The PDK used here is IHP SG13G2 with a modified .lib file: the timing, capacitance and power values were changed, while the .lef, .gds and wire RC files are unchanged. All results below are for the modified .lib, and differ from what the original PDK gives.

[src/rtl/seg7_scan_driver.sv]
// 4-digit common-anode 7-segment scan driver. Characters arrive over valid/ready into a
// shadow frame that is committed to the display buffer only at a frame boundary.
module seg7_scan_driver #(
    parameter int unsigned REFRESH_DIV  = 16,
    parameter int unsigned BLANK_CYCLES = 2
) (
    input  logic       clk,
    input  logic       reset,
    input  logic [3:0] char_in,
    input  logic       char_valid,
    output logic       char_ready,
    output logic [3:0] an,
    output logic [6:0] seg,
    output logic       frame_done
);
    localparam int unsigned CntMax =
        (REFRESH_DIV > BLANK_CYCLES) ? REFRESH_DIV : BLANK_CYCLES;
    localparam int unsigned CntW = (CntMax > 1) ? $clog2(CntMax) : 1;
    localparam logic [CntW-1:0] BlankLast = CntW'(BLANK_CYCLES - 1);
    localparam logic [CntW-1:0] OnLast    = CntW'(REFRESH_DIV - 1);

    typedef enum logic {StBlank, StOn} state_e;

    function automatic logic [6:0] decode(input logic [3:0] code);
        logic [6:0] s;
        unique case (code)
            4'h0: s = 7'b1000000;
            4'h1: s = 7'b1111001;
            4'h2: s = 7'b0100100;
            4'h3: s = 7'b0110000;
            4'h4: s = 7'b0011001;
            4'h5: s = 7'b0010010;
            4'h6: s = 7'b0000010;
            4'h7: s = 7'b1111000;
            4'h8: s = 7'b0000000;
            4'h9: s = 7'b0010000;
            4'hA: s = 7'b0001000;
            4'hB: s = 7'b0000011;
            4'hC: s = 7'b1000110;
            4'hD: s = 7'b0100001;
            4'hE: s = 7'b0000110;
            4'hF: s = 7'b0001110;
        endcase
        return s;
    endfunction

    state_e          state_q;
    logic [1:0]      digit_q;
    logic [CntW-1:0] cnt_q;
    logic [1:0]      wp_q;
    logic            pend_q;
    logic [15:0]     shadow_q;
    logic [15:0]     disp_q;
    logic            disp_valid_q;

    logic       xfer;
    logic       last_char;
    logic       boundary;
    logic       commit;
    logic [1:0] digit_next;

    always_comb begin
        xfer       = char_valid & char_ready;
        last_char  = xfer && (wp_q == 2'd0);
        digit_next = digit_q - 2'd1;
        // Leaving digit 0 means the next BLANK entry is on digit 3: the frame boundary.
        boundary   = (state_q == StOn) && (cnt_q == OnLast) && (digit_q == 2'd0);
        commit     = boundary && pend_q;
    end

    // Write side: shadow fill, pending flag and registered ready.
    always_ff @(posedge clk or negedge reset) begin
        if (!reset) begin
            wp_q       <= 2'd3;
            pend_q     <= 1'b0;
            shadow_q   <= '0;
            char_ready <= 1'b1;
        end else begin
            if (xfer) begin
                shadow_q[{wp_q, 2'b00} +: 4] <= char_in;
                wp_q                         <= wp_q - 2'd1;
            end
            if (last_char) begin
                pend_q <= 1'b1;
            end else if (commit) begin
                pend_q <= 1'b0;
            end
            char_ready <= last_char ? 1'b0 : !pend_q;
        end
    end

    // Scan FSM with registered anode/segment outputs and commit pulse.
    always_ff @(posedge clk or negedge reset) begin
        if (!reset) begin
            state_q      <= StBlank;
            digit_q      <= 2'd3;
            cnt_q        <= '0;
            an           <= 4'b1111;
            seg          <= 7'b1111111;
            frame_done   <= 1'b0;
            disp_q       <= '0;
            disp_valid_q <= 1'b0;
        end else begin
            frame_done <= commit;
            unique case (state_q)
                StBlank: begin
                    if (cnt_q == BlankLast) begin
                        state_q <= StOn;
                        cnt_q   <= '0;
                        an      <= disp_valid_q ? ~(4'b0001 << digit_q) : 4'b1111;
                    end else begin
                        cnt_q <= cnt_q + 1'b1;
                    end
                end
                StOn: begin
                    if (cnt_q == OnLast) begin
                        state_q <= StBlank;
                        cnt_q   <= '0;
                        digit_q <= digit_next;
                        an      <= 4'b1111;
                        // Segments load on blank entry so they settle before the anode lights.
                        if (commit) begin
                            disp_q       <= shadow_q;
                            disp_valid_q <= 1'b1;
                            seg          <= decode(shadow_q[15:12]);
                        end else if (disp_valid_q) begin
                            seg <= decode(disp_q[{digit_next, 2'b00} +: 4]);
                        end
                    end else begin
                        cnt_q <= cnt_q + 1'b1;
                    end
                end
            endcase
        end
    end

endmodule

[config.mk]
export PLATFORM = ihp-sg13g2
export DESIGN_NAME = seg7_scan_driver
export DESIGN_NICKNAME = d
export VERILOG_FILES = /design/src/rtl/seg7_scan_driver.sv
export SDC_FILE = /design/constraint.sdc
export NUM_CORES = 1
export LEC_CHECK = 0
export BUFFER_PORTS_ARGS = -buffer_cell sg13g2_buf_2
export CORE_MARGIN = 20
export CORE_UTILIZATION = 40
export CTS_CLUSTER_SIZE = 8
export DETAILED_ROUTE_END_ITERATION = 8
export HOLD_SLACK_MARGIN = 0.02
export LIB_FILES = /design/modified/sg13g2_stdcell_typ_1p20V_25C.lib
export PLACE_DENSITY_LB_ADDON = 0.1
export RECOVER_POWER = 100
export SYNTH_ARGS = -nofsm -noshare
export SYNTH_HDL_FRONTEND = slang
export SYNTH_SLANG_ARGS = --single-unit
[constraint.sdc]
create_clock -name clk -period 1 [get_ports clk]
set_clock_uncertainty 0.2 [all_clocks]
set_input_delay 0.05 -clock clk [delete_from_list [all_inputs] [get_ports clk]]
set_output_delay 0.05 -clock clk [all_outputs]
set_load 0.005 [all_outputs]
[ihp-sg13g2_excerpts/config.mk]
# Some lines of ihp-sg13g2/config.mk
# The design's config.mk overrides what is set with ?=.
export DONT_USE_CELLS += \
sg13g2_lgcp_1 \
sg13g2_sighold \
sg13g2_slgcp_1 \
sg13g2_dfrbp_2
export CORE_MARGIN ?= 17.5
export PLACE_DENSITY ?= 0.65
export MIN_ROUTING_LAYER    ?= Metal2
export MAX_ROUTING_LAYER    ?= Metal5
[ihp-sg13g2_excerpts/tech.lef]
# Some lines of ihp-sg13g2/lef/sg13g2_tech.lef
LAYER Metal1
  TYPE ROUTING ;
  DIRECTION HORIZONTAL ;
  PITCH 0.42 ;
  WIDTH 0.16 ;
END Metal1
LAYER Metal2
  TYPE ROUTING ;
  DIRECTION VERTICAL ;
  PITCH 0.48 ;
  WIDTH 0.20 ;
END Metal2
LAYER Metal3
  TYPE ROUTING ;
  DIRECTION HORIZONTAL ;
  PITCH 0.42 ;
  WIDTH 0.20 ;
END Metal3
LAYER Metal4
  TYPE ROUTING ;
  DIRECTION VERTICAL ;
  PITCH 0.48 ;
  WIDTH 0.20 ;
END Metal4
LAYER Metal5
  TYPE ROUTING ;
  DIRECTION HORIZONTAL ;
  PITCH 0.42 ;
  WIDTH 0.20 ;
END Metal5
# Some lines of ihp-sg13g2/lef/sg13g2_stdcell.lef
SITE CoreSite
  CLASS CORE ;
  SIZE 0.48 BY 3.78 ;
END CoreSite
[ihp-sg13g2_excerpts/setRC.tcl]
# Some lines of ihp-sg13g2/setRC.tcl
# Resistance in kohm and capacitance in pF, per um of wire. Final timing uses extracted values instead.
set_layer_rc -layer Metal2 -resistance 2.53519E-03 -capacitance 1.69121E-04
set_layer_rc -layer Metal3 -resistance 1.54329E-03 -capacitance 1.82832E-04
set_layer_rc -layer Metal4 -resistance 6.31424E-04 -capacitance 1.66454E-04
set_layer_rc -layer Metal5 -resistance 6.84051E-04 -capacitance 8.57431E-05
set_wire_rc -signal -resistance 2.07259E-03 -capacitance 1.73072E-04
set_wire_rc -clock -resistance 2.48603E-03 -capacitance 1.44812E-04
[ihp-sg13g2_excerpts/modified/cells.lib]
/* modified .lib (not the original values) */
/* Excerpt of the modified library that the flow read. Cells: for some kinds of gate, the type with
   the most instances after synthesis (run 1). Some cells of the worst setup path after layout (run
   1) are included. Some of that path's arcs have their delay table, with only the index points near
   the path's slews and loads. Where several tables fit an arc's edges, the slowest sets its delay;
   tables that set no delay on this path are left out. Further tables are examples, with their first
   few index points only. Everything else is left out. */
/* /design/modified/sg13g2_stdcell_typ_1p20V_25C.lib (modified) */
library (sg13g2_stdcell_typ_1p20V_25C) {
  delay_model : table_lookup;
  capacitive_load_unit (1,pf);
  leakage_power_unit : "1pW";
  time_unit : "1ns";
  voltage_unit : "1V";
  nom_voltage : 1.2;
  power_lut_template (POWER_7x7ds1) {
    variable_1 : input_transition_time;
    variable_2 : total_output_net_capacitance;
  }
  lu_table_template (TIMING_DELAY_7x7ds1) {
    variable_1 : input_net_transition;
    variable_2 : total_output_net_capacitance;
  }
  power_lut_template (passive_POWER_7x1ds1) {
    variable_1 : input_transition_time;
  }
  cell (sg13g2_a21oi_1) {
    area : 9.072;
    cell_leakage_power : 220.941;
    pin (Y) {
      direction : "output";
      function : "!((A1*A2)+B1)";
      max_capacitance : 0.3;
    }
    pin (A1) {
      direction : "input";
      capacitance : 0.00210974;
      rise_capacitance : 0.00209014;
      fall_capacitance : 0.00212934;
    }
    pin (A2) {
      direction : "input";
      capacitance : 0.00213464;
      rise_capacitance : 0.00216707;
      fall_capacitance : 0.00210221;
    }
    pin (B1) {
      direction : "input";
      capacitance : 0.0020148;
      rise_capacitance : 0.00206416;
      fall_capacitance : 0.00196545;
    }
  }
  cell (sg13g2_a221oi_1) {
    area : 14.5152;
    pin (Y) {
      direction : "output";
      function : "!((A1*A2)+(B1*B2)+C1)";
      max_capacitance : 0.3;
      timing () {
        related_pin : "A1";
        timing_sense : negative_unate;
        timing_type : combinational;
        when : "(A2 * B1 * !B2 * !C1)";
        cell_rise (TIMING_DELAY_7x7ds1) {
          index_1 ("0.0186, 0.0966");
          index_2 ("0.001, 0.0234");
          values ( \
            "0.10145, 0.291982", \
            "0.12838, 0.32091" \
          );
        }
      }
    }
    pin (A1) {
      direction : "input";
      capacitance : 0.00207658;
      rise_capacitance : 0.00205887;
      fall_capacitance : 0.00209429;
    }
    pin (A2) {
      direction : "input";
      capacitance : 0.00210173;
      rise_capacitance : 0.00213553;
      fall_capacitance : 0.00206793;
    }
    pin (B1) {
      direction : "input";
      capacitance : 0.00204717;
      rise_capacitance : 0.00204135;
      fall_capacitance : 0.00205299;
    }
    pin (B2) {
      direction : "input";
      capacitance : 0.00211441;
      rise_capacitance : 0.00215967;
      fall_capacitance : 0.00206916;
    }
    pin (C1) {
      direction : "input";
      capacitance : 0.00199913;
      rise_capacitance : 0.00205336;
      fall_capacitance : 0.0019449;
    }
  }
  cell (sg13g2_and2_1) {
    area : 9.072;
    cell_leakage_power : 200.911;
    pin (X) {
      direction : "output";
      function : "(A*B)";
      max_capacitance : 0.3;
      timing () {
        related_pin : "A";
        timing_sense : positive_unate;
        timing_type : combinational;
        cell_rise (TIMING_DELAY_7x7ds1) {
          index_1 ("0.0186, 0.0966, 0.174");
          index_2 ("0.001, 0.0234, 0.039");
          values ( \
            "0.0424304, 0.0864525, 0.114422", \
            "0.0630318, 0.107677, 0.135598", \
            "0.076551, 0.121725, 0.149791" \
          );
        }
      }
    }
    pin (A) {
      direction : "input";
      capacitance : 0.00226288;
      rise_capacitance : 0.00226449;
      fall_capacitance : 0.00226126;
    }
    pin (B) {
      direction : "input";
      capacitance : 0.00225715;
      rise_capacitance : 0.00230465;
      fall_capacitance : 0.00220964;
    }
  }
  cell (sg13g2_buf_1) {
    area : 7.2576;
    pin (X) {
      direction : "output";
      function : "A";
      max_capacitance : 0.3;
      timing () {
        related_pin : "A";
        timing_sense : positive_unate;
        timing_type : combinational;
        cell_fall (TIMING_DELAY_7x7ds1) {
          index_1 ("0.0186, 0.0966, 0.174");
          index_2 ("0.001, 0.0234");
          values ( \
            "0.0505904, 0.103575", \
            "0.082062, 0.136451", \
            "0.101204, 0.156925" \
          );
        }
      }
    }
    pin (A) {
      direction : "input";
      capacitance : 0.00192388;
      rise_capacitance : 0.00194882;
      fall_capacitance : 0.00189894;
    }
  }
  cell (sg13g2_buf_8) {
    area : 23.5872;
    cell_leakage_power : 1420.01;
    pin (X) {
      direction : "output";
      function : "A";
      max_capacitance : 2.4;
    }
    pin (A) {
      direction : "input";
      capacitance : 0.00728091;
      rise_capacitance : 0.00740252;
      fall_capacitance : 0.00715931;
    }
  }
  cell (sg13g2_dfrbpq_1) {
    area : 48.9888;
    cell_leakage_power : 714.722;
    pin (Q) {
      direction : "output";
      function : "IQ";
      max_capacitance : 0.3;
    }
    pin (CLK) {
      direction : "input";
      capacitance : 0.00240962;
      rise_capacitance : 0.00258333;
      fall_capacitance : 0.00220696;
      internal_power () {
        rise_power (passive_POWER_7x1ds1) {
          index_1 ("0.0186, 0.0966, 0.174");
          values ( \
            "0.0123724, 0.0119398, 0.0119693" \
          );
        }
      }
    }
    pin (D) {
      direction : "input";
      capacitance : 0.00123507;
      rise_capacitance : 0.00122629;
      fall_capacitance : 0.00124386;
    }
    pin (RESET_B) {
      direction : "input";
      capacitance : 0.00442539;
      rise_capacitance : 0.00443403;
      fall_capacitance : 0.00441819;
    }
    ff (IQ,IQN) {
      clear : "RESET_B'";
      clocked_on : "CLK";
      next_state : "D";
    }
  }
  cell (sg13g2_dfrbpq_2) {
    area : 50.8032;
    pin (Q) {
      direction : "output";
      function : "IQ";
      max_capacitance : 0.6;
      timing () {
        related_pin : "CLK";
        timing_sense : non_unate;
        timing_type : rising_edge;
        cell_rise (TIMING_DELAY_7x7ds1) {
          index_1 ("0.0186, 0.0966, 0.174");
          index_2 ("0.001, 0.0468, 0.078");
          values ( \
            "0.102162, 0.145939, 0.17251", \
            "0.125067, 0.168839, 0.19539", \
            "0.140736, 0.184498, 0.211024" \
          );
        }
      }
    }
    pin (CLK) {
      direction : "input";
      capacitance : 0.00241778;
      rise_capacitance : 0.00259179;
      fall_capacitance : 0.00221477;
    }
    pin (D) {
      direction : "input";
      capacitance : 0.00123825;
      rise_capacitance : 0.0012296;
      fall_capacitance : 0.00124692;
    }
    pin (RESET_B) {
      direction : "input";
      capacitance : 0.00446373;
      rise_capacitance : 0.00447274;
      fall_capacitance : 0.00445622;
    }
    ff (IQ,IQN) {
      clear : "RESET_B'";
      clocked_on : "CLK";
      next_state : "D";
    }
  }
  cell (sg13g2_inv_1) {
    area : 5.4432;
    cell_leakage_power : 81.2741;
    pin (Y) {
      direction : "output";
      function : "!(A)";
      max_capacitance : 0.3;
      timing () {
        related_pin : "A";
        timing_sense : negative_unate;
        timing_type : combinational;
        cell_rise (TIMING_DELAY_7x7ds1) {
          index_1 ("0.0186, 0.0966, 0.174");
          index_2 ("0.001, 0.0234, 0.039");
          values ( \
            "0.0195365, 0.0806521, 0.12173", \
            "0.0378417, 0.12101, 0.163725", \
            "0.0469863, 0.152978, 0.200675" \
          );
        }
      }
    }
    pin (A) {
      direction : "input";
      capacitance : 0.00289612;
      rise_capacitance : 0.00294839;
      fall_capacitance : 0.00284387;
    }
  }
  cell (sg13g2_mux2_1) {
    area : 18.144;
    cell_leakage_power : 300.534;
    pin (X) {
      direction : "output";
      function : "(!S*A0)+(S*A1)";
      max_capacitance : 0.3;
      internal_power () {
        related_pin : "S";
        rise_power (POWER_7x7ds1) {
          index_1 ("0.0186, 0.0966, 0.174");
          index_2 ("0.001, 0.0234");
          values ( \
            "0.00880447, 0.00917365", \
            "0.00871587, 0.00906633", \
            "0.0086856, 0.00896739" \
          );
        }
      }
    }
    pin (A0) {
      direction : "input";
      capacitance : 0.002002;
      rise_capacitance : 0.00203257;
      fall_capacitance : 0.00197142;
    }
    pin (A1) {
      direction : "input";
      capacitance : 0.00207692;
      rise_capacitance : 0.00210737;
      fall_capacitance : 0.00204647;
    }
    pin (S) {
      direction : "input";
      capacitance : 0.00363622;
      rise_capacitance : 0.00366954;
      fall_capacitance : 0.0036029;
    }
  }
  cell (sg13g2_mux4_1) {
    area : 38.1024;
    pin (X) {
      direction : "output";
      function : "(A0*(!S0*!S1))+(A1*(S0*!S1))+(A2*(!S0*S1))+(A3*(S0*S1))";
      max_capacitance : 0.3;
      timing () {
        related_pin : "S0";
        timing_sense : negative_unate;
        timing_type : combinational;
        when : "(A2 * !A3 * S1)";
        cell_fall (TIMING_DELAY_7x7ds1) {
          index_1 ("0.0186, 0.0966");
          index_2 ("0.0234, 0.039");
          values ( \
            "0.206834, 0.237004", \
            "0.236423, 0.266674" \
          );
        }
      }
    }
    pin (A0) {
      direction : "input";
      capacitance : 0.00200333;
      rise_capacitance : 0.00203463;
      fall_capacitance : 0.00197202;
    }
    pin (A1) {
      direction : "input";
      capacitance : 0.00198701;
      rise_capacitance : 0.0020164;
      fall_capacitance : 0.00195764;
    }
    pin (A2) {
      direction : "input";
      capacitance : 0.00200236;
      rise_capacitance : 0.00203242;
      fall_capacitance : 0.0019723;
    }
    pin (A3) {
      direction : "input";
      capacitance : 0.00204682;
      rise_capacitance : 0.00207604;
      fall_capacitance : 0.0020176;
    }
    pin (S0) {
      direction : "input";
      capacitance : 0.00593912;
      rise_capacitance : 0.00707808;
      fall_capacitance : 0.00480017;
    }
    pin (S1) {
      direction : "input";
      capacitance : 0.003613;
      rise_capacitance : 0.00365278;
      fall_capacitance : 0.00357322;
    }
  }
  cell (sg13g2_nand2_1) {
    area : 7.2576;
    cell_leakage_power : 112.119;
    pin (Y) {
      direction : "output";
      function : "!(A*B)";
      max_capacitance : 0.3;
    }
    pin (A) {
      direction : "input";
      capacitance : 0.00222217;
      rise_capacitance : 0.00225428;
      fall_capacitance : 0.00219005;
    }
    pin (B) {
      direction : "input";
      capacitance : 0.00229315;
      rise_capacitance : 0.00238394;
      fall_capacitance : 0.00220235;
    }
  }
  cell (sg13g2_nand2b_1) {
    area : 9.072;
    pin (Y) {
      direction : "output";
      function : "!(!A_N*B)";
      max_capacitance : 0.3;
      timing () {
        related_pin : "A_N";
        timing_sense : positive_unate;
        timing_type : combinational;
        cell_rise (TIMING_DELAY_7x7ds1) {
          index_1 ("0.0966, 0.174, 0.3294");
          index_2 ("0.001, 0.0234");
          values ( \
            "0.0674985, 0.119673", \
            "0.0841153, 0.136767", \
            "0.107529, 0.161951" \
          );
        }
      }
    }
    pin (A_N) {
      direction : "input";
      capacitance : 0.00172648;
      rise_capacitance : 0.00174952;
      fall_capacitance : 0.00170344;
    }
    pin (B) {
      direction : "input";
      capacitance : 0.00232953;
      rise_capacitance : 0.00242066;
      fall_capacitance : 0.00223842;
    }
  }
  cell (sg13g2_nor2_1) {
    area : 7.2576;
    cell_leakage_power : 170.822;
    pin (Y) {
      direction : "output";
      function : "!(A+B)";
      max_capacitance : 0.3;
    }
    pin (A) {
      direction : "input";
      capacitance : 0.00243254;
      rise_capacitance : 0.00240974;
      fall_capacitance : 0.00245534;
    }
    pin (B) {
      direction : "input";
      capacitance : 0.00233525;
      rise_capacitance : 0.00239422;
      fall_capacitance : 0.00227627;
    }
  }
  cell (sg13g2_nor2b_2) {
    area : 12.7008;
    pin (Y) {
      direction : "output";
      function : "!(A+!B_N)";
      max_capacitance : 0.6;
      timing () {
        related_pin : "B_N";
        timing_sense : positive_unate;
        timing_type : combinational;
        cell_fall (TIMING_DELAY_7x7ds1) {
          index_1 ("0.0186, 0.0966, 0.174");
          index_2 ("0.001, 0.0468, 0.078");
          values ( \
            "0.0679481, 0.125884, 0.160929", \
            "0.103635, 0.162588, 0.1977", \
            "0.127538, 0.187845, 0.223045" \
          );
        }
      }
    }
    pin (A) {
      direction : "input";
      capacitance : 0.00453732;
      rise_capacitance : 0.00466238;
      fall_capacitance : 0.00441226;
    }
    pin (B_N) {
      direction : "input";
      capacitance : 0.00214438;
      rise_capacitance : 0.00218002;
      fall_capacitance : 0.00210874;
    }
  }
  cell (sg13g2_o21ai_1) {
    area : 9.072;
    cell_leakage_power : 176.03;
    pin (Y) {
      direction : "output";
      function : "!((A1+A2)*B1)";
      max_capacitance : 0.3;
      timing () {
        related_pin : "A1";
        timing_sense : negative_unate;
        timing_type : combinational;
        cell_rise (TIMING_DELAY_7x7ds1) {
          index_1 ("0.0186, 0.0966");
          index_2 ("0.001, 0.0234, 0.039");
          values ( \
            "0.0487943, 0.163248, 0.241618", \
            "0.0696043, 0.186903, 0.265481" \
          );
        }
      }
      internal_power () {
        related_pin : "B1";
        rise_power (POWER_7x7ds1) {
          index_1 ("0.0186, 0.0966, 0.174");
          index_2 ("0.001, 0.0234, 0.039");
          values ( \
            "0.00170888, 0.00222709, 0.0022194", \
            "0.00155412, 0.00198893, 0.00202825", \
            "0.00170374, 0.00184296, 0.00198055" \
          );
        }
      }
    }
    pin (A1) {
      direction : "input";
      capacitance : 0.00323669;
      rise_capacitance : 0.00332561;
      fall_capacitance : 0.00314776;
    }
    pin (A2) {
      direction : "input";
      capacitance : 0.00320698;
      rise_capacitance : 0.00338644;
      fall_capacitance : 0.00302751;
    }
    pin (B1) {
      direction : "input";
      capacitance : 0.00308124;
      rise_capacitance : 0.00316764;
      fall_capacitance : 0.00299485;
    }
  }
  cell (sg13g2_or2_1) {
    area : 9.072;
    cell_leakage_power : 145.917;
    pin (X) {
      direction : "output";
      function : "(A+B)";
      max_capacitance : 0.3;
      timing () {
        related_pin : "A";
        timing_sense : positive_unate;
        timing_type : combinational;
        cell_rise (TIMING_DELAY_7x7ds1) {
          index_1 ("0.0186, 0.0966");
          index_2 ("0.001, 0.0234");
          values ( \
            "0.0479117, 0.10399", \
            "0.0795008, 0.136024" \
          );
        }
      }
    }
    pin (A) {
      direction : "input";
      capacitance : 0.00224656;
      rise_capacitance : 0.00223796;
      fall_capacitance : 0.00225515;
    }
    pin (B) {
      direction : "input";
      capacitance : 0.00209038;
      rise_capacitance : 0.00213755;
      fall_capacitance : 0.0020432;
    }
  }
  cell (sg13g2_xnor2_1) {
    area : 14.5152;
    cell_leakage_power : 379.796;
    pin (Y) {
      direction : "output";
      function : "!(A^B)";
      max_capacitance : 0.3;
      timing () {
        related_pin : "A";
        timing_sense : non_unate;
        timing_type : combinational;
        cell_rise (TIMING_DELAY_7x7ds1) {
          index_1 ("0.0186, 0.0966, 0.174");
          index_2 ("0.001, 0.0234");
          values ( \
            "0.0364454, 0.124898", \
            "0.0548983, 0.146451", \
            "0.0663616, 0.165066" \
          );
        }
      }
    }
    pin (A) {
      direction : "input";
      capacitance : 0.00432878;
      rise_capacitance : 0.00435433;
      fall_capacitance : 0.00430322;
    }
    pin (B) {
      direction : "input";
      capacitance : 0.003918;
      rise_capacitance : 0.0039344;
      fall_capacitance : 0.0039016;
    }
  }
}
(results with the modified .lib)
## Yosys cells after proc, flatten, opt, wreduce, memory -nomap -nowiden

Memory sizes are Yosys's and may differ from the RTL's.
Cells that the tools add are included.
W data, S select, Z words.

- $add $sub $neg: 4
- Eq/ne operators: 4
- Shift-type cells: 4
- Mux-type cells: 16
- Bitwise logic cells: 3
- Reductions and logical operators: 13

Operators with widths:

| cell | number |
|---|---|
| $mux W4 | 5 |
| $bwmux W16 | 1 |
| $pmux W4 S2 | 2 |
| $shift A4 B6 Y16 const A | 1 |
| $shiftx A16 B5 Y4 | 1 |
| $shiftx A4 B6 Y16 | 1 |
| $mux W7 | 2 |
| $neg A4 Y6 | 1 |
| $reduce_and A3 Y1 | 2 |
| $mux W1 | 5 |
| $add A4 B1 Y4 const B | 1 |
| $eq A4 B1 Y1 const B | 1 |
| $eq A4 B4 Y1 const B | 1 |
| $logic_and A1 B1 Y1 | 4 |
| $logic_not A2 Y1 | 2 |
| $not A4 Y4 | 1 |
| $reduce_and A2 Y1 | 2 |
| $reduce_bool A2 Y1 | 2 |
| $shl A1 B2 Y4 const A | 1 |
| $sub A2 B1 Y2 const B | 2 |
| $ne A2 B1 Y1 const B | 1 |
| $ne A2 B2 Y1 const B | 1 |
| $pmux W1 S2 | 1 |
| $and A1 B1 Y1 | 1 |
| other kinds (2) | 2 |

- Register bits after elaboration: 56
- ROM bits: 224
- Input port bits: 7
- Output and inout port bits: 13
- Word-level logic and storage cells: 58
- Memories: 2

Memory list:

| memory | depth | bits a word | rd ports | clocked after memory_dff | wr ports | line | text |
|---|---|---|---|---|---|---|---|
| (no name shown) | 16 | 7 | 1 | 0 | 0 | 26 | `unique case (code)` |
| (no name shown) | 16 | 7 | 1 | 0 | 0 | 26 |  |

## Depth between registers and ports, before layout

Gate-level depths: netlist (run 1).

- Depth after elaboration: 6
- Depth in mapped cells: 8
- Mapped depth without buffers: 7

## Worst setup path before layout (run 1)

No wires, ideal clock.

- Path type: register -> register
- From: register digit_q[0]
- To: register seg[5]
- Setup time: 0.071 ns
- Arrival time: 0.739 ns
- Required time: 0.729 ns
- Path slack: -0.010 ns
- Stages on the path, launching flop included: 7
- Buffers on the path: 2
- Clock period less this slack: 1.010 ns
- Path through: dfrbpq_1 buf_16 mux4_1 buf_8 nor2b_2 a221oi_1 a21o_1

- Word-level cells in the longest chain between the ends: 5
- Elaborated cells on any way between the ends: 10
- Those cells by class: add/sub: 1; shift: 1; mux: 2; reduce/logical: 5; memory: 1

Ends and longest elaborated chain:

| item | line | text |
|---|---|---|
| start: declaration | 48 | `logic [1:0] digit_q;` |
| start signal: assignment | 119 | `digit_q <= digit_next;` |
| $sub A2 B1 Y2 / $logic_not A2 Y1 (equally long branches) | 65, 67 |  |
| $shiftx A16 B5 Y4 / $logic_and A1 B1 Y1 (equally long branches) | 127, 67 |  |
| $mem_v2 Z16 W7 / $logic_and A1 B1 Y1 (equally long branches) | - |  |
| $mux W7 / $reduce_bool A2 Y1 (equally long branches) | - |  |
| $mux W7 / $reduce_and A3 Y1 (equally long branches) | - |  |
| end signal: assignment | 125 | `seg <= decode(shadow_q[15:12]);` |
| end signal: assignment | 127 | `seg <= decode(disp_q[{digit_next, 2'b00} +: 4]);` |
| end: declaration | 13 | `output logic [6:0] seg,` |

Parallel ways exist; a longest one is shown, timed or not. The select of a mux whose other input is x is not followed.
A chain may end at the register's enable or synchronous reset.

## Worst setup path after layout (run 1)

- From: register digit_q[0]
- To: register seg[6]

The elaborated chain is that of the path after synthesis.

## Cells and area after synthesis (run 1), for the excerpt's cell types

Cells by type:

| library cell | number | total area (um^2) |
|---|---|---|
| dfrbpq_1 | 56 | 2743.4 |
| mux2_1 | 30 | 544.3 |
| o21ai_1 | 21 | 190.5 |
| inv_1 | 21 | 114.3 |
| nand2_1 | 14 | 101.6 |
| nor2_1 | 11 | 79.8 |
| a21oi_1 | 9 | 81.6 |
| nand2b_1 | 9 | 81.6 |
| xnor2_1 | 6 | 87.1 |
| and2_1 | 6 | 54.4 |
| or2_1 | 6 | 54.4 |
| mux4_1 | 5 | 190.5 |
| a221oi_1 | 4 | 58.1 |
| buf_8 | 3 | 70.8 |
| buf_1 | 3 | 21.8 |
| nor2b_2 | 2 | 25.4 |
| types not in the excerpt (15) | 49 | 573.2 |
| all cells | 255 | 5072.9 |

## Slew, load and delay along the final worst setup path (run 1)

With extracted wires. A load is pins plus wire; the timer also models wire resistance, so a delay can differ from the table's value at that load.

- Path type: register -> register
- Clock arrival at the launching flip-flop: 0.2154 ns

Arcs:

| library cell | arc | edges | wire delay to the input (ns) | input slew (ns) | fanout | load capacitance (pF) | arc delay (ns) | arrival at the output (ns) |
|---|---|---|---|---|---|---|---|---|
| dfrbpq_2 | CLK to Q | rise to rise | 0.0000 | 0.0450 | 5 | 0.0364 | 0.1435 | 0.3589 |
| mux4_1 | S0 to X | rise to fall | 0.0003 | 0.0514 | 6 | 0.0252 | 0.2225 | 0.5817 |
| nor2b_2 | B_N to Y | fall to fall | 0.0003 | 0.0775 | 5 | 0.0207 | 0.1199 | 0.7020 |
| buf_1 | A to X | fall to fall | 0.0002 | 0.0485 | 1 | 0.0046 | 0.0713 | 0.7735 |
| a221oi_1 | A1 to Y | fall to rise | 0.0001 | 0.0240 | 1 | 0.0032 | 0.1224 | 0.8959 |
| nand2b_1 | A_N to Y | rise to rise | 0.0000 | 0.1047 | 1 | 0.0015 | 0.0705 | 0.9664 |

- Arrival time: 0.9664 ns
- Required time: 0.9528 ns
- Path slack: -0.0136 ns

(results with the modified .lib)
==> results of run 1 <==
## path summary, 6_finish.rpt
path,start,end,cells past startpoint
hold / removal,an[2]$_DFFE_PN1P_,an[2]$_DFFE_PN1P_,1
hold reg to reg,an[2]$_DFFE_PN1P_,an[2]$_DFFE_PN1P_,1
min in group asynchronous,reset,shadow_q[0]$_DFFE_PN0P_,3
setup reg to reg,digit_q[0]$_DFFE_PN1P_,seg[6]$_DFFE_PN1P_,5
setup / recovery,digit_q[0]$_DFFE_PN1P_,seg[6]$_DFFE_PN1P_,5
max in group asynchronous,reset,seg[5]$_DFFE_PN1P_,4
## cell usage after synthesis, drive strengths merged
cell type / instances
a21o: 7
a21oi: 10
a221oi: 4
a22oi: 5
and2: 6
and3: 2
buf: 12
dfrbpq: 56
inv: 21
mux2: 30
mux4: 5
nand2: 15
nand2b: 9
nand3: 6
nand3b: 2
nor2: 12
nor2b: 8
nor3: 6
nor4: 4
o21ai: 21
or2: 6
xnor2: 6
xor2: 2
## sequential cells by signal (all words and copies together), names as in the netlist
signal,count
an,4
char_ready,1
cnt_q,4
digit_q,2
disp_q,16
disp_valid_q,1
frame_done,1
pend_q,1
seg,7
shadow_q,16
state_q,1
wp_q,2
## what timing repair did
| item | CTS | global route |
|---|---|---|
| endpoints found under the setup margin | 12 | 24 |
| gates resized for setup | 5 | 14 |
| setup buffers | 6 | 6 |
| pin swaps | 4 | 8 |
| hold endpoints to repair | 73 | 1 |
| hold buffers | 39 | 1 |
## report_power, final
part           internal (mW)  switching [mW]  total [mW]
clock network          0.431           0.453       0.884
logic                  0.724           0.396        1.12
registers               3.92           0.118        4.04
total                   5.08           0.967        6.05
## worst register-to-register path: stages, from the launching register on
cell and delay, ns:
dfrbpq_2 0.14, mux4_1 0.22, nor2b_2 0.12, buf_1 0.07
a221oi_1 0.12, nand2b_1 0.07
## cells by family (layout without fill, tap and decap cells)
group,count (synthesis),in the layout,share of synthesized area
AND/OR/NAND/NOR,76,76,0.133
flip-flops,56,56,0.541
AO/OA/AOI/OAI,47,47,0.0962
multiplexers,35,35,0.145
buffers and inverters,33,160,0.0619
XOR/XNOR,8,8,0.0229
## metrics by stage
| stage | total power [mW] | setup TNS (ns) | util | worst slack, ns |
|---|---|---|---|---|
| detailed placement | 4.87 | -0.119 | 0.443 | -0.0477 |
| finish | 6.05 | -0.0335 | 0.524 | -0.0136 |
| global route | 6.31 | -0.379 | 0.524 | -0.0679 |
| floorplan | 4.61 | -0.00727 | - | -0.00727 |
| global placement | 4.86 | -0.0362 | 0.443 | -0.0309 |
| CTS | 6.08 | -0.0506 | 0.515 | -0.0186 |
## final cells by class
class / instances / area share
Clock buffer: 16 / 0.0281
Inverter: 21 / 0.0183
Multi-Input combinational cell: 166 / 0.320
Sequential cell: 56 / 0.426
Timing Repair Buffer: 123 / 0.208
## layer usage
metal   vias to the layer above  share of wire
Metal5                        -              0
Metal4                        0         0.0086
Metal3                       18           0.43
Metal2                      990           0.56
Metal1                     1183              -
==> flow_summary.ini, run 1 <==
[setup_path]
cpLargestDelayFamily = multiplexers
cp_num_buf_inv = 1
slowest_stage = mux4_1
crit_chain = mux4_1 > nor2b_2 > buf_1 > a221oi_1 > nand2b_1
critPathKind = flip-flop to flip-flop
crit_arrival_ns = 0.97
crit_required_ns = 0.95
crit_path_max_incr_delay_ns = 0.22
start_kind = flip-flop
r2r_slack_ns = -0.01
cp_max_fo = 6
worst_setup_path_end_kind = flip-flop

[run_status]
status = complete, but fails checks
violations = negative setup slack

[clock_network]
cts_buffers = 9
cts.sinks = 56
htreeDepth = 3
clockBufferDepth = 2
clkLatencyLatePin_ns = 0.22
clk_pin_slew_worst_paths_ns = 0.05
clockRootBuffer = buf_4
cts_tree = built

[timing]
timing.hold.ws_ns = 0.0184
fmax_mhz = 987
post-route-period-util = 1.01
worst_pin_slew_ns = 0.195
min_period_ns = 1.01
setup_ws_ns = -0.0136
rsz0062_at_grt = true
hold_viol = 0
relSlewSlack = 0.922
setup_violations = 4
slew_violations = 0
drv_fanout = 0

[yosys]
synthesis.nets = 262
netlist_top_cells_area = dfrbpq_1 54%, mux2_1 11%, mux4_1 3.8%
synth_top_area_cell = dfrbpq_1
synth.distinct_cells = 31
seq_area_frac_synth = 0.541
syn_area_um2 = 5070
yosys_warnings = 1
syn_area_per_cell_um2 = 19.9
ys_ff_latch = 56
synthCells = 255
synth.top_cell.area_share = 0.541

[grt]
metal3_usage = 0.0822
top_usage_layer = Metal2
grt_max_degree = 9
gr-total-overflow = 0
grt_pass1_wl_um = 14500
track_usage = 0.0540
first_global_vias = 2331
grt.metal4_usage = 0
grt_util_metal2 = 0.141
antenna_found_initial = 0

[route]
metal2_length_um = 5020
wire_per_inst_um = 23.4
first_pass_iters = 6
ant_nets = 0
routed_wl_um = 8950
metal3WireLength_um = 3850
wl_metal4_um = 77
vias = 2191
vias_per_cell = 5.74
drc = 0
drt-initial-drc-count = 71

[layout]
final_nets = 384
drive_above_1_share = 0.115
diodes = 0
regArea_um2 = 2750
final_cell_mix = 71 x buf_1, 54 x dfrbpq_1, 39 x dlygate4sd3_1
num-fill-cells = 717
stdcell_area_um2 = 6450
areaGrowthSynthToFinish_pct = 27.1
fin_cells = 382
multiInputGateArea_um2 = 2060
final_common_cell = buf_1

[floorplan]
die_area_um2 = 23300
pin_count = 20
initial_utilization = 0.412
std_cell_rows = 29
die_y_um = 153
fp.coreArea_um2 = 12300
die_w_um = 153
taps = 0

[place]
globalplace.congestion = 0.473
placed_area_um2 = 5460
dp_cells = 315
port-buffer-count = 19
hpwlAfterDp_um = 6340

[power_and_ir_drop]
ir_drop_v = 0.00708
p_leak_nw = 596
p_per_area_nw_per_um2 = 937

[flow_run]
maxCapViolCount = 0

[min_path]
hp-class = flip-flop to flip-flop
Note: power is estimated with default switching activity, not from simulation.
==> run 2, diff against run 1 <==
- ABC_AREA: unset -> 1
- CORE_UTILIZATION: 40 -> 50
(results with the modified .lib)
==> run 2 against run 1 <==
The flow still finishes with violations (negative setup slack). Combinational power is 94% lower. Total power down 31%. Worst setup slack better by 0.0096 ns. Critical path type is now input pin to asynchronous set/reset pin. Largest cell class unchanged. Largest power group unchanged.
==> flow_summary.ini, run 2 <==
[clock_network]
cts.sinks = 56
clkLatencyLatePin_ns = 0.22
cts_tree = built
cts_buffers = 9
clockBufferDepth = 2
htreeDepth = 3
clk_pin_slew_worst_paths_ns = 0.04
clockRootBuffer = buf_4

[floorplan]
pin_count = 20
die_area_um2 = 19800
fp.coreArea_um2 = 9480
die_y_um = 141
taps = 0
initial_utilization = 0.535
die_w_um = 141
std_cell_rows = 25

[setup_path]
critPathCapture = shadow_q[7]$_DFFE_PN0P_
startpoint = reset
crit_chain = dlygate4sd3_1 > buf_1 > buf_1 > buf_1
critPathKind = input pin to asynchronous set/reset pin
worst_setup_path_end_kind = asynchronous set/reset pin
worstReg2RegStart = digit_q[1]$_DFFE_PN1P_
start_kind = input pin
cp_num_buf_inv = 4
rr_endpoint = seg[3]$_DFFE_PN1P_
r2r_slack_ns = 0.02
cp_max_fo = 7
slowest_stage = dlygate4sd3_1
path_depth = 4
crit_arrival_ns = 0.92
crit_required_ns = 0.92
crit_path_max_incr_delay_ns = 0.33
cpMostUsedCell = buf_1
cpLargestDelayFamily = buffers and inverters
rr_worst_depth = 9

[timing]
hold_viol = 0
slew_violations = 0
post-route-period-util = 1.00
drv_fanout = 0
rsz0062_at_grt = true
timing.hold.ws_ns = 0.0194
min_period_ns = 1.00
setup_ws_ns = -0.00400
worst_pin_slew_ns = 0.227
relSlewSlack = 0.909
setup_violations = 7
fmax_mhz = 996

[route]
drc = 0
wire_per_inst_um = 20.1
routed_wl_um = 8800
vias = 2412
metal2_length_um = 4730
ant_nets = 0
first_pass_iters = 4
top_layer = Metal4
wl_metal4_um = 215
metal3WireLength_um = 3850
drt-initial-drc-count = 94
vias_per_cell = 5.51

[yosys]
synth_top_area_cell = dfrbpq_1
synth.top_cell.area_share = 0.541
ys_ff_latch = 56
synth.distinct_cells = 26
synthesis.nets = 330
synthFlopType = dfrbpq_1
seq_area_frac_synth = 0.541
synthCells = 323
yosys_warnings = 1
syn_area_um2 = 5070
netlist_top_cells_area = dfrbpq_1 54%, nand2_1 9.9%, o21ai_1 6.1%
yosysMostFrequentCell = nand2_1
syn_area_per_cell_um2 = 15.7
synthTopCellsByCount = 69 x nand2_1, 56 x dfrbpq_1, 42 x inv_1

[place]
port-buffer-count = 19
globalplace.congestion = 0.479
hpwlAfterDp_um = 6290

[grt]
first_global_vias = 2446
grt_max_degree = 9
gr-total-overflow = 0
track_usage = 0.0631
grt_pass1_wl_um = 14100
antenna_found_initial = 0

[power_and_ir_drop]
power_mw = 4.17
switching_share = 0.112
p_switching_uw = 469
p_leak_nw = 347
clkPwrFrac = 0.187
intPower_mw = 3.70
ir_drop_v = 0.00750
p_per_area_nw_per_um2 = 644
pwr-share-seq = 0.797
combPwrFrac = 0.016

[layout]
areaGrowthSynthToFinish_pct = 27.7
final_cell_mix = 63 x nand2_1, 56 x buf_1, 54 x dfrbpq_1
final_nets = 447
drive_above_1_share = 0.116
diodes = 0
final_common_cell = nand2_1
largestRegisters = disp_q: 16 flops, shadow_q: 16 flops, seg: 7 flops

[run_status]
violations = negative setup slack
status = complete, but fails checks

[min_path]
hp-class = flip-flop to flip-flop

[flow_run]
maxCapViolCount = 0
==> run 2: cell types whose count changed in the layout (fill, tap and decap cells not counted), sizes merged, moves of 5 or more <==
cell | previous run | this run
nand2 | 15 | 73
buf | 100 | 75
inv | 21 | 43
nand3 | 6 | 28
mux2 | 30 | 12
nor2 | 12 | 28
o21ai | 21 | 34
dlygate4sd3 | 39 | 50
a21o | 7 | 0
nor2b | 8 | 1
nand2b | 9 | 3
or2 | 6 | 0
a21oi | 10 | 15
mux4 | 5 | 0
==> run 2: how the worst min path moves through the flow <==
| stage | startpoint | to | slack (ns) | cells after the start |
|---|---|---|---|---|
| final | wp_q[0]$_DFFE_PN1P_ | wp_q[1]$_DFFE_PN1P_ | 0.02 | 2 |
| after global routing | shadow_q[14]$_DFFE_PN0P_ | shadow_q[14]$_DFFE_PN0P_ | 0.03 | 2 |
| after CTS | wp_q[1]$_DFFE_PN1P_ | shadow_q[0]$_DFFE_PN0P_ | 0.02 | 2 |
| after detailed placement | cnt_q[3]$_DFF_PN0_ | cnt_q[3]$_DFF_PN0_ | -0.04 | 1 |
| after global placement | cnt_q[3]$_DFF_PN0_ | cnt_q[3]$_DFF_PN0_ | -0.04 | 1 |
| after floorplan | reset | an[0]$_DFFE_PN1P_ | -0.09 | 0 |
==> run 2: per-layer routing <==
metal,vias to the layer above,track usage
Metal1,1325,-
Metal2,1049,0.158
Metal3,38,0.101
Metal4,0,0
Metal5,-,0
==> run 2: repair_timing <==
item,CTS,global route
hold endpoints to repair,71,0
endpoints found under the setup margin,13,15
hold buffers,50,0
pin swaps,1,6
resized for setup,6,12
setup buffers,1,3
==> run 2: area by class of cell <==
cell class | count | area (µm²)
multi-input combinational | 214 | 2010
timing repair buffer | 116 | 1340
clock buffer | 9 | 131
fill | 491 | 3000
sequential | 56 | 2750
inverter | 43 | 245
==> run 2: logic make-up (layout without fill, tap and decap cells) <==
logic type | count (synthesis) | count (layout) | share of synthesized area
AO/OA/AOI/OAI | 52 | 52 | 0.0983
buffers and inverters | 53 | 168 | 0.0705
AND/OR/NAND/NOR | 146 | 146 | 0.236
XOR/XNOR | 4 | 4 | 0.0114
flip-flops | 56 | 56 | 0.541
multiplexers | 12 | 12 | 0.0429
==> run 2: power groups by stage <==
stage	Clock, mW	Sequential, mW	Combinational [mW]
CTS	0.797	3.32	0.0665
global placement	0	3.37	0.0516
floorplan	0	3.37	0.00479
global route	0.880	3.32	0.0708
finish	0.780	3.32	0.0649
detailed placement	0	3.37	0.0518
==> run 2: worst reg2reg max path, delay by kind of cell (launching register included) <==
family / cells / stage delay, ns
flops: 1 / 0.14
buf+inv: 2 / 0.14
compound gates: 1 / 0.04
simple gates: 6 / 0.37
==> run 2: metrics by stage <==
step	setup WS, ns	instance area (µm²)	utilization	instances	setup TNS [ns]
2_1_floorplan	0.107	5070	-	323	0
3_3_place_gp	-0.0298	5460	0.576	376	-0.0844
3_5_place_dp	-0.0330	5460	0.576	376	-0.325
4_1_cts	0.00380	6420	0.677	435	0
5_1_grt	-0.0549	6480	0.683	438	-0.901
6_report	-0.00400	6480	0.683	438	-0.0219
==> run 3, diff against run 2 <==
- CTS_BUF_LIST: unset -> sg13g2_buf_4 sg13g2_buf_8
- REMOVE_ABC_BUFFERS: unset -> 1
(results with the modified .lib)
==> run 3 against run 2 <==
The flow still finishes with violations (negative setup slack). Global-route usage barely moved. First-iteration DRC count rose by 56%. Wire length rose by 0.83%. Register-to-register slack got worse by 0.02 ns. Core utilization rose by 1.0 points. Total power fell by 0.31%. Die area did not move. Cell count rose by 0.46%. Largest cell class unchanged.
==> flow_summary.ini, run 3 (synthesized netlist as in run 2, its figures left out) <==
[layout]
final_common_cell = nand2_1
largestRegisters = disp_q: 16 flops, shadow_q: 16 flops, seg: 7 flops
areaGrowthSynthToFinish_pct = 29.5
diodes = 0
drive_above_1_share = 0.148
final_nets = 449
final_cell_mix = 60 x nand2_1, 53 x dfrbpq_1, 52 x dlygate4sd3_1, 52 x buf_1, 39 x inv_1

[setup_path]
cpLargestDelayFamily = simple AND/OR/NAND/NOR gates
critPathKind = flip-flop to flip-flop
r2r_slack_ns = -0.001
cp_max_fo = 7
worst_setup_path_end_kind = flip-flop
cp_num_buf_inv = 2
cpMostUsedCell = nand2_2
crit_arrival_ns = 0.95
crit_required_ns = 0.95
slowest_stage = dfrbpq_2
crit_path_max_incr_delay_ns = 0.14
crit_chain = buf_2 > nand3_1 > nand2_2 > nor2_2 > buf_1 > nand2_2 > o21ai_1 > nand2_1 > a21oi_2
start_kind = flip-flop

[power_and_ir_drop]
p_per_area_nw_per_um2 = 633
combPwrFrac = 0.016
clkPwrFrac = 0.183
ir_drop_v = 0.00566
switching_share = 0.109
intPower_mw = 3.70
p_switching_uw = 452
p_leak_nw = 349
pwr-share-seq = 0.801
power_mw = 4.16

[timing]
relSlewSlack = 0.918
min_period_ns = 1.00
setup_violations = 1
hold_viol = 0
rsz0062_at_grt = true
fmax_mhz = 999
post-route-period-util = 1.00
worst_pin_slew_ns = 0.205
drv_fanout = 0
setup_tns_ns = -0.00106
timing.hold.ws_ns = 0.0148
slew_violations = 0
setup_ws_ns = -0.00106

[grt]
grt_pass1_wl_um = 14000
antenna_found_initial = 0
track_usage = 0.0627
top_usage_layer = Metal2
grt.metal4_usage = 0
first_global_vias = 2458
grt_util_metal2 = 0.156
grt_max_degree = 9
metal3_usage = 0.101
gr-total-overflow = 0

[route]
vias = 2445
wire_per_inst_um = 20.2
vias_per_cell = 5.56
routed_wl_um = 8880
drc = 0
ant_nets = 0
drt-initial-drc-count = 147
first_pass_iters = 4

[floorplan]
die_y_um = 141
initial_utilization = 0.535
taps = 0
fp.coreArea_um2 = 9480
die_w_um = 141
pin_count = 20
die_area_um2 = 19800
std_cell_rows = 25

[clock_network]
clkLatencyLatePin_ns = 0.22
cts_buffers = 9
cts_tree = built
clk_pin_slew_worst_paths_ns = 0.05
clockBufferDepth = 2
clockRootBuffer = buf_4
cts.sinks = 56
htreeDepth = 3

[place]
hpwlAfterDp_um = 6330
port-buffer-count = 19
globalplace.congestion = 0.481

[run_status]
violations = negative setup slack
status = complete, but fails checks

[flow_run]
maxCapViolCount = 0

[min_path]
hp-class = flip-flop to flip-flop
## run 3: cell types whose count changed in the layout (fill, tap and decap cells not counted), sizes merged
cell	change
dlygate4sd3	+2
## run 3: layout make-up
type                    count  area [µm²]
fillers                   463        2910
inverters                  43         245
flip-flops and latches     56        2750
multi-input cells         214        2050
clock buffers               9         131
repair buffers            118        1400
## run 3: final timing paths
path | startpoint | endpoint | cells after the start
max in group asynchronous | reset | shadow_q[5]$_DFFE_PN0P_ | 4
min in group asynchronous | reset | disp_q[14]$_DFFE_PN0P_ | 2
setup / recovery | digit_q[1]$_DFFE_PN1P_ | seg[2]$_DFFE_PN1P_ | 9
hold reg to reg | wp_q[1]$_DFFE_PN1P_ | shadow_q[1]$_DFFE_PN0P_ | 2
setup reg to reg | digit_q[1]$_DFFE_PN1P_ | seg[2]$_DFFE_PN1P_ | 9
hold / removal | wp_q[1]$_DFFE_PN1P_ | shadow_q[1]$_DFFE_PN0P_ | 2
## run 3: repair_timing
item | CTS | global route
cloned | 0 | 0
pin swaps | 2 | 23
hold endpoints to repair | 79 | 0
resized for setup | 6 | 26
setup buffers | 2 | 4
hold buffers | 52 | 0
setup endpoints to repair | 13 | 20
## run 3: power by group through the flow
| stage | clock, mW | combinational [mW] | sequential (mW) |
|---|---|---|---|
| floorplan | 0 | 0.00479 | 3.37 |
| global placement | 0 | 0.0519 | 3.37 |
| detailed placement | 0 | 0.0519 | 3.37 |
| CTS | 0.788 | 0.0666 | 3.32 |
| global route | 0.854 | 0.0728 | 3.32 |
| finish | 0.762 | 0.0657 | 3.33 |
## run 3: stage by stage
step	area, µm²	util	setup slack (ns)	instances
2_1_floorplan	4960	-	-0.126	313
3_3_place_gp	5430	0.573	-0.00669	373
3_5_place_dp	5430	0.573	-0.0291	373
4_1_cts	6440	0.680	0.0139	436
5_1_grt	6570	0.693	-0.0527	440
6_report	6570	0.693	-0.00106	440
## run 3: tightest hold or removal path: stages (launching register included)
cell	delay, ns
dfrbpq_1	0.11
nand3_1	0.05
o21ai_1	0.04
## run 3: metal layers
layer	part of all wire	routed length, µm	vias up
Metal3	0.44	3860	40
Metal2	0.54	4800	1081
Metal1	-	-	1324
Metal4	0.023	208	0
Metal5	0	0	-
